$ cat config.mk
export PLATFORM = ihp-sg13g2
export DESIGN_NAME = bip_sequencer
export DESIGN_NICKNAME = d
export VERILOG_FILES = /design/src/rtl/bip_pkg.sv /design/src/rtl/bip_branch_eval.sv /design/src/rtl/bip_sequencer.sv
export SDC_FILE = /design/constraint.sdc
export NUM_CORES = 1
export LEC_CHECK = 0
export ABC_AREA = 1
export BUFFER_PORTS_ARGS = -buffer_cell sg13g2_buf_2
export CAP_MARGIN = 40
export CORE_AREA = 18 18 81 84
export DETAILED_ROUTE_END_ITERATION = 8
export DIE_AREA = 0 0 99 102
export GPL_TIMING_DRIVEN = 0
export HOLD_SLACK_MARGIN = 0.03
export PLACE_DENSITY = 0.55
export SETUP_SLACK_MARGIN = 0.1
export SLEW_MARGIN = 20
export SYNTH_ARGS = -nofsm -noshare
export SYNTH_HDL_FRONTEND = slang
export SYNTH_SLANG_ARGS = --single-unit
$ cat constraint.sdc
create_clock -name clock_i -period 1 [get_ports clock_i]
set_clock_uncertainty 0.15 [all_clocks]
set_input_delay 0.15 -clock clock_i [delete_from_list [all_inputs] [get_ports clock_i]]
set_output_delay 0.15 -clock clock_i [all_outputs]
set_load 0.02 [all_outputs]
$ cat src/rtl/bip_pkg.sv
// Shared definitions for the BIP control sequencer: state codes, opcode map,
// accumulator source encodings and memory-operation decode helpers.
package bip_pkg;

  typedef enum logic [1:0] {
    ST_IDLE  = 2'b00,
    ST_FETCH = 2'b01,
    ST_EXEC  = 2'b10,
    ST_MEM   = 2'b11
  } state_t;

  typedef enum logic [1:0] {
    SELA_MEM = 2'b00,
    SELA_IMM = 2'b01,
    SELA_ALU = 2'b10
  } sela_t;

  // Memory-phase operation, latched in EXEC so MEM no longer depends on Opcode_i
  typedef enum logic [1:0] {
    MOP_LD  = 2'b00,
    MOP_ADD = 2'b01,
    MOP_SUB = 2'b10,
    MOP_STO = 2'b11
  } mem_op_t;

  localparam logic [4:0] OP_HLT  = 5'b00000;
  localparam logic [4:0] OP_STO  = 5'b00001;
  localparam logic [4:0] OP_LD   = 5'b00010;
  localparam logic [4:0] OP_LDI  = 5'b00011;
  localparam logic [4:0] OP_ADD  = 5'b00100;
  localparam logic [4:0] OP_ADDI = 5'b00101;
  localparam logic [4:0] OP_SUB  = 5'b00110;
  localparam logic [4:0] OP_SUBI = 5'b00111;
  localparam logic [4:0] OP_BEQ  = 5'b01000;
  localparam logic [4:0] OP_BNE  = 5'b01001;
  localparam logic [4:0] OP_BGT  = 5'b01010;
  localparam logic [4:0] OP_BGE  = 5'b01011;
  localparam logic [4:0] OP_BLT  = 5'b01100;
  localparam logic [4:0] OP_BLE  = 5'b01101;
  localparam logic [4:0] OP_JMP  = 5'b01110;

  function automatic logic is_mem_op(input logic [4:0] op);
    return (op == OP_LD) || (op == OP_ADD) || (op == OP_SUB) || (op == OP_STO);
  endfunction

  function automatic mem_op_t mem_op_decode(input logic [4:0] op);
    mem_op_t m;
    case (op)
      OP_ADD:  m = MOP_ADD;
      OP_SUB:  m = MOP_SUB;
      OP_STO:  m = MOP_STO;
      default: m = MOP_LD;
    endcase
    return m;
  endfunction

endpackage

$ cat src/rtl/bip_branch_eval.sv
// Branch condition evaluation: decides whether a branch opcode is taken
// from the accumulator negative/zero flags. Non-branch opcodes are never taken.
module bip_branch_eval
  import bip_pkg::*;
(
  input  logic [4:0] opcode,
  input  logic       n,
  input  logic       z,
  output logic       taken
);

  always_comb begin
    taken = 1'b0;
    case (opcode)
      OP_BEQ:  taken = z;
      OP_BNE:  taken = ~z;
      OP_BGT:  taken = ~n & ~z;
      OP_BGE:  taken = ~n;
      OP_BLT:  taken = n;
      OP_BLE:  taken = n | z;
      OP_JMP:  taken = 1'b1;
      default: taken = 1'b0;
    endcase
  end

endmodule

$ cat src/rtl/bip_sequencer.sv
// BIP control sequencer: IDLE/FETCH/EXEC/MEM FSM with halt flag.
// Define BIP_STEP_EN to add step_i and single-instruction stepping.
module bip_sequencer
  import bip_pkg::*;
(
  input  logic       clock_i,
  input  logic       reset_i,
  input  logic       run_i,
`ifdef BIP_STEP_EN
  input  logic       step_i,
`endif
  input  logic [4:0] Opcode_i,
  input  logic       n_i,
  input  logic       z_i,
  input  logic       ack_i,
  output logic       Wrir_o,
  output logic       Branch_o,
  output logic       Wrpc_o,
  output logic [1:0] SelA_o,
  output logic       SelB_o,
  output logic       Op_o,
  output logic       Wracc_o,
  output logic       Wrram_o,
  output logic       Rdram_o,
  output logic       Halted_o,
  output logic [1:0] State_o
);

  state_t  state_q;
  logic    halted_q;
  mem_op_t mem_op_q;
  logic    taken;

`ifdef BIP_STEP_EN
  localparam state_t RETIRE_ST = ST_IDLE;
  logic started_q;
`else
  localparam state_t RETIRE_ST = ST_FETCH;
`endif

  bip_branch_eval u_branch_eval (
    .opcode (Opcode_i),
    .n      (n_i),
    .z      (z_i),
    .taken  (taken)
  );

  always_ff @(posedge clock_i or posedge reset_i) begin
    if (reset_i) begin
      state_q  <= ST_IDLE;
      halted_q <= 1'b0;
      mem_op_q <= MOP_LD;
`ifdef BIP_STEP_EN
      started_q <= 1'b0;
`endif
    end else begin
      unique case (state_q)
        ST_IDLE: begin
`ifdef BIP_STEP_EN
          // run_i only launches the first instruction; step_i launches the rest
          if ((!started_q && run_i) || (started_q && step_i)) begin
            state_q   <= ST_FETCH;
            started_q <= 1'b1;
          end
`else
          if (run_i) state_q <= ST_FETCH;
`endif
        end
        ST_FETCH: state_q <= ST_EXEC;
        ST_EXEC: begin
          // A halted sequencer stays parked in EXEC until reset
          if (!halted_q) begin
            if (Opcode_i == OP_HLT) begin
              halted_q <= 1'b1;
            end else if (is_mem_op(Opcode_i)) begin
              mem_op_q <= mem_op_decode(Opcode_i);
              state_q  <= ST_MEM;
            end else begin
              state_q <= RETIRE_ST;
            end
          end
        end
        ST_MEM: begin
          if (ack_i) state_q <= RETIRE_ST;
        end
      endcase
    end
  end

  // Strobes are Mealy outputs: EXEC decodes the live opcode and MEM completes
  // in the same cycle ack_i arrives.
  sela_t sel_a;
  logic  wrir, branch, wrpc, sel_b, alu_op, wracc, wrram, rdram;

  always_comb begin
    sel_a  = SELA_MEM;
    wrir   = 1'b0;
    branch = 1'b0;
    wrpc   = 1'b0;
    sel_b  = 1'b0;
    alu_op = 1'b0;
    wracc  = 1'b0;
    wrram  = 1'b0;
    rdram  = 1'b0;
    unique case (state_q)
      ST_IDLE:  ;
      ST_FETCH: wrir = 1'b1;
      ST_EXEC: begin
        if (!halted_q) begin
          case (Opcode_i)
            OP_HLT: ;
            OP_LDI: begin
              wracc = 1'b1;
              wrpc  = 1'b1;
              sel_a = SELA_IMM;
            end
            OP_ADDI, OP_SUBI: begin
              wracc  = 1'b1;
              wrpc   = 1'b1;
              sel_a  = SELA_ALU;
              sel_b  = 1'b1;
              alu_op = (Opcode_i == OP_SUBI);
            end
            OP_LD, OP_ADD, OP_SUB: rdram = 1'b1;
            OP_STO:                wrram = 1'b1;
            OP_BEQ, OP_BNE, OP_BGT, OP_BGE, OP_BLT, OP_BLE, OP_JMP: begin
              wrpc   = 1'b1;
              branch = taken;
            end
            default: wrpc = 1'b1;
          endcase
        end
      end
      ST_MEM: begin
        if (mem_op_q == MOP_STO) wrram = 1'b1;
        else                     rdram = 1'b1;
        if (ack_i) begin
          wrpc = 1'b1;
          case (mem_op_q)
            MOP_LD: begin
              wracc = 1'b1;
              sel_a = SELA_MEM;
            end
            MOP_ADD, MOP_SUB: begin
              wracc  = 1'b1;
              sel_a  = SELA_ALU;
              sel_b  = 1'b0;
              alu_op = (mem_op_q == MOP_SUB);
            end
            MOP_STO: ;
          endcase
        end
      end
    endcase
  end

  assign Wrir_o   = wrir;
  assign Branch_o = branch;
  assign Wrpc_o   = wrpc;
  assign SelA_o   = sel_a;
  assign SelB_o   = sel_b;
  assign Op_o     = alu_op;
  assign Wracc_o  = wracc;
  assign Wrram_o  = wrram;
  assign Rdram_o  = rdram;
  assign Halted_o = halted_q || ((state_q == ST_EXEC) && (Opcode_i == OP_HLT));
  assign State_o  = state_q;

endmodule

* Word level (Yosys, flattened, before mapping)
Index checks and enable logic that the tools add are counted.
** Storage, ports and cells
- Bits in registers :: 5
- Logic and storage cells :: 94
- Input bits :: 11
- Output and inout port bits :: 13
** Cells by class
- Equality and inequality tests :: 24
- Reduce and logical (&&, ||, !) cells :: 17
- Bitwise logic cells :: 6
- Muxes and demuxes :: 44
** Operators by type and width (count)
- 5-bit by 4-bit equality test with 1-bit output, second input constant :: 7
- 1-bit 2-to-1 mux :: 26
- 5-bit by 3-bit equality test with 1-bit output, second input constant :: 4
- 2-bit 2-to-1 mux :: 8
- 5-bit by 2-bit equality test with 1-bit output, second input constant :: 2
- 1-bit one-hot mux with 2 select lines :: 5
- 3-bit OR reduction :: 3
- 2-bit equality test, second input constant :: 4
- 2-bit != test, second input constant :: 4
- 2-bit one-hot mux with 2 select lines :: 2
- 2-bit one-hot mux with 4 select lines :: 1
- 4-bit AND reduction :: 2
- 1-bit one-hot mux with 7 select lines :: 1
- 7-bit OR reduction :: 1
- 2-bit one-hot mux with 3 select lines :: 1
- 5-bit by 1-bit equality test with 1-bit output, second input constant :: 1
- 5-bit zero test :: 1
- 5-bit OR reduction :: 1
- 2-bit by 1-bit equality test with 1-bit output, second input constant :: 2
- 2-bit zero test :: 2
- 1-bit logical OR :: 4
- 1-bit inverter :: 4
- 2-bit OR reduction :: 2
- 1-bit bitwise AND :: 1
- other kinds (2) :: 2

* Logic depth before layout (Yosys ltp)
- Depth in word-level cells :: 8
- Mapped depth :: 8
- Gate-level depth less buffers :: 8

* Hierarchy
Synthesis repeated with hierarchy kept, for this count alone.
** Second synthesis, totals
- Cell total of the unflattened synthesis :: 91
- Area total of the unflattened synthesis :: 948.9 um^2
** Modules (own cells, without submodules)
- bip_sequencer :: times used 1, cells each 72, seq. area each 244.9 um^2, area an instance 792.9 um^2
- bip_branch_eval :: times used 1, cells each 19, seq. area each 0.0 um^2, area an instance 156.0 um^2

* Worst setup path after synthesis
No wires, ideal clock.
- Kind :: reg-to-output
- From :: register state_q[1] (netlist: State_o[1])
- To :: output Op_o
- Path slack :: -0.267 ns
- Required time :: 0.700 ns
- Cell stages (with the launch flop) :: 7
- Arrival :: 0.967 ns
- Path buffers :: 0
- Path through :: dfrbpq_1 inv_1 nor2_2 nand2_1 nor3_2 inv_1 o21ai_1
** On the way
- Longest elaborated chain between the ends :: 2
- Elaborated cells between the ends (all ways) :: 3
- Classes of those cells :: eq/ne: 2; mux: 1
** Ends and longest elaborated chain
- from (decl) :: RTL line bip_sequencer.sv:29 : state_t state_q;
- from (signal assigned) :: RTL line bip_sequencer.sv:50 : state_q <= ST_IDLE;
- from (signal assigned) :: RTL line bip_sequencer.sv:66 : if (run_i) state_q <= ST_FETCH;
- from (signal assigned) :: RTL line bip_sequencer.sv:69 : ST_FETCH: state_q <= ST_EXEC;
- 2-bit equality test :: RTL line bip_sequencer.sv:105 : unique case (state_q)
- 1-bit one-hot mux with 2 select lines (*) :: RTL line bip_sequencer.sv:105
- to (decl) :: RTL line bip_sequencer.sv:21 : output logic Op_o,
Mark *: on every way between the ends. The rest lies on a longest branch, timed or not.

* Final worst setup path
Same ends and word-level chain as after synthesis.

==> impl_metrics.tcl <==
set metrics [dict create \
    failed_checks "setup timing" \
    ys_types 20 \
    drc 0 \
    syn-mean-instance-area_um2 10.8 \
    core_um2 4010 \
    finalSetupTns_ns -2.44 \
    path_max_fanout 3 \
    timing.critical_path.to "Op_o" \
    rows 17 \
    antenna_found_initial 0 \
    rsz0062_at_grt "true" \
    vdd_drop_max_mv 4.51 \
    cp.required_ns 0.70 \
    area_growth_syn_to_layout_pct 67.1 \
    regToRegStartpoint "State_o[1]" \
    dp_hpwl_um 1920 \
    end_kind "output pin" \
    cts_buffers 3 \
    netlist_area_um2 936 \
    p_leak_nw 160 \
    fmax_mhz 801 \
    cp_data_arrival_time_ns 0.95 \
    route.metal3.wl_um 1210 \
    drt_wl_total_um 2700 \
    gp_congestion 0.531 \
    cts_hold_buf 0 \
    clkSinkCount 5 \
    relSlewSlack_pct 93.9 \
    grt_first_pass_wirelength_um 4000 \
    yosysWarnings 1 \
    r2r_end "State_o[1]" \
    place_ws_ns -0.210 \
    clk_pin_slew_worst_paths_ns 0.04 \
    outcome "finished with violations" \
    vias_per_cell 5.09 \
    grt_use_total_pct 3.55 \
    ant_nets 0 \
    total_power_w 0.00119 \
    rrSetupSlack_ns -0.07 \
    finalHoldViolations 0 \
    fin_crit_ns 1.25 \
    grt_overflow_total 0 \
    worstSetupStartpointType "register" \
    wl_per_cell_um 19.7 \
    diodes 0 \
    critical_path_class "register to output pin" \
    route.metal4.wl_um 39 \
    cts_tree "built" \
    seq_area_frac_synth_pct 26.2 \
    power.density_nw_per_um2 762 \
    period_share_pct 125 \
    dr.pass1.iters 4 \
    grt_max_degree 8 \
    fp.dieW_um 99 \
    nNetsFinal 149 \
    reg2reg_depth 10 \
    grt_pass1_vias 699 \
    report.final.slew_viol_count 0 \
    die-area_um2 10100 \
    h-tree-depth 1 \
    vias 697 \
    hold_class "input port to register" \
    final_util_pct 39.0 \
    clockBufferDepth 2 \
    finalSetupViolations 16 \
    metal2_length_um 1450 \
    die_h_um 102 \
    io_pins 24 \
    drive_gt1_share_pct 48.2 \
    cap_violations 0 \
    first_iter_violations 43 \
    ys.flop_type "dfrbpq_1" \
    drv_fanout 0 \
    fillers 289 \
    ys_seq_elements 5 \
    cts-root-buf "buf_2" \
    timing.critical_path.from "State_o[1]" \
    postSynthNetCount 98 \
    worst_pin_slew_ns 0.153 \
    start_util_pct 23.3 \
    synthCells 87 \
    clk_latency_ns 0.15 \
    finalWorstSetupSlack_ns -0.249 \
    io_buffers 23 \
    n_tap_cell 0 \
]
-- worst max-delay path, cell delays in order (launching register included) --
cell	delay, ns
dfrbpq_2	0.19
inv_2	0.03
nor2_2	0.07
nand2_2	0.06
buf_1	0.08
nor3_2	0.09
inv_2	0.05
o21ai_1	0.10
buf_2	0.12
-- cells in the mapped netlist (2+ instances only) --
cell | number | area [um^2]
dfrbpq_1 | 5 | 245
nand3b_1 | 2 | 25.4
o21ai_1 | 8 | 72.6
inv_1 | 11 | 59.9
nor2b_1 | 4 | 36.3
nand3_1 | 8 | 72.6
nor3_1 | 3 | 27.2
nand2b_1 | 2 | 18.1
nor2_1 | 10 | 72.6
a21oi_1 | 2 | 18.1
nor2_2 | 4 | 43.5
nand2_1 | 20 | 145
-- per-layer routing --
| metal | global-route usage [%] | share of wire, % | vias up |
|---|---|---|---|
| Metal1 | - | - | 383 |
| Metal2 | 8.32 | 54 | 306 |
| Metal3 | 6.06 | 45 | 8 |
| Metal4 | 0 | 1.4 | 0 |
| Metal5 | 0 | 0 | - |
-- cells in the final DEF, fill, tap and decap left out, drive strengths merged, types with 2 or more instances in the layout --
master  count
a21oi       2
buf        49
dfrbpq      5
inv        14
nand2      21
nand2b      2
nand3       8
nand3b      2
nor2       14
nor2b       4
nor3        4
o21ai       8
-- kinds of logic (layout without fill, tap and decap cells) --
family	count (synthesis)	after routing	share of synthesized area [%]
buffers and inverters	13	63	8.33
DFF	5	5	26.2
and+or+nand+nor	58	58	54.5
AOI/OAI and AO/OA	11	11	11.0
-- final cells by class --
class,instances,area (um^2),area share (%)
Multi-Input combinational cell,69,675,43.2
Timing Repair Buffer,46,519,33.2
Sequential cell,5,249,15.9
Inverter,13,88.9,5.68
Clock buffer,3,27.2,1.74
Clock inverter,1,5.44,0.348
-- worst min-delay path by stage --
stage	start	endpoint	slack, ns	cells past startpoint
floorplan	ack_i	State_o[0]	0.13	2
global placement	mem_op_q[0]	mem_op_q[0]	0.16	2
detailed placement	mem_op_q[1]	mem_op_q[1]	0.16	2
CTS	ack_i	State_o[0]	0.07	3
global route	ack_i	State_o[0]	0.09	3
finish	ack_i	State_o[0]	0.08	3
-- timing repair --
action / CTS / global route
setup buffers: 11 / 12
setup endpoints to repair: 14 / 16
cloned: 0 / 0
resized for setup: 8 / 24
pin swaps: 9 / 15
-- flip-flops by register name, summed over array words and instances, names as in the netlist --
| signal | flops |
|---|---|
| mem_op_q | 2 |
| halted_q | 1 |
| State_o | 2 |
-- report_power, final --
group | internal [W] | switching (W) | total (W)
registers | 0.000331 | 0.0000245 | 0.000356
logic | 0.000392 | 0.000327 | 0.000720
clock network | 0.0000619 | 0.0000548 | 0.000117
-- per-stage QoR --
stage / hold slack (ns) / cells / cell area [um^2]
after CTS: 0.0666 / 125 / 1320
after floorplan: 0.134 / 87 / 954
after global placement: 0.156 / 110 / 1160
after detailed placement: 0.161 / 110 / 1160
after global routing: 0.0908 / 137 / 1560
final: 0.0777 / 137 / 1560
Note: power is estimated with default switching activity, not from simulation.
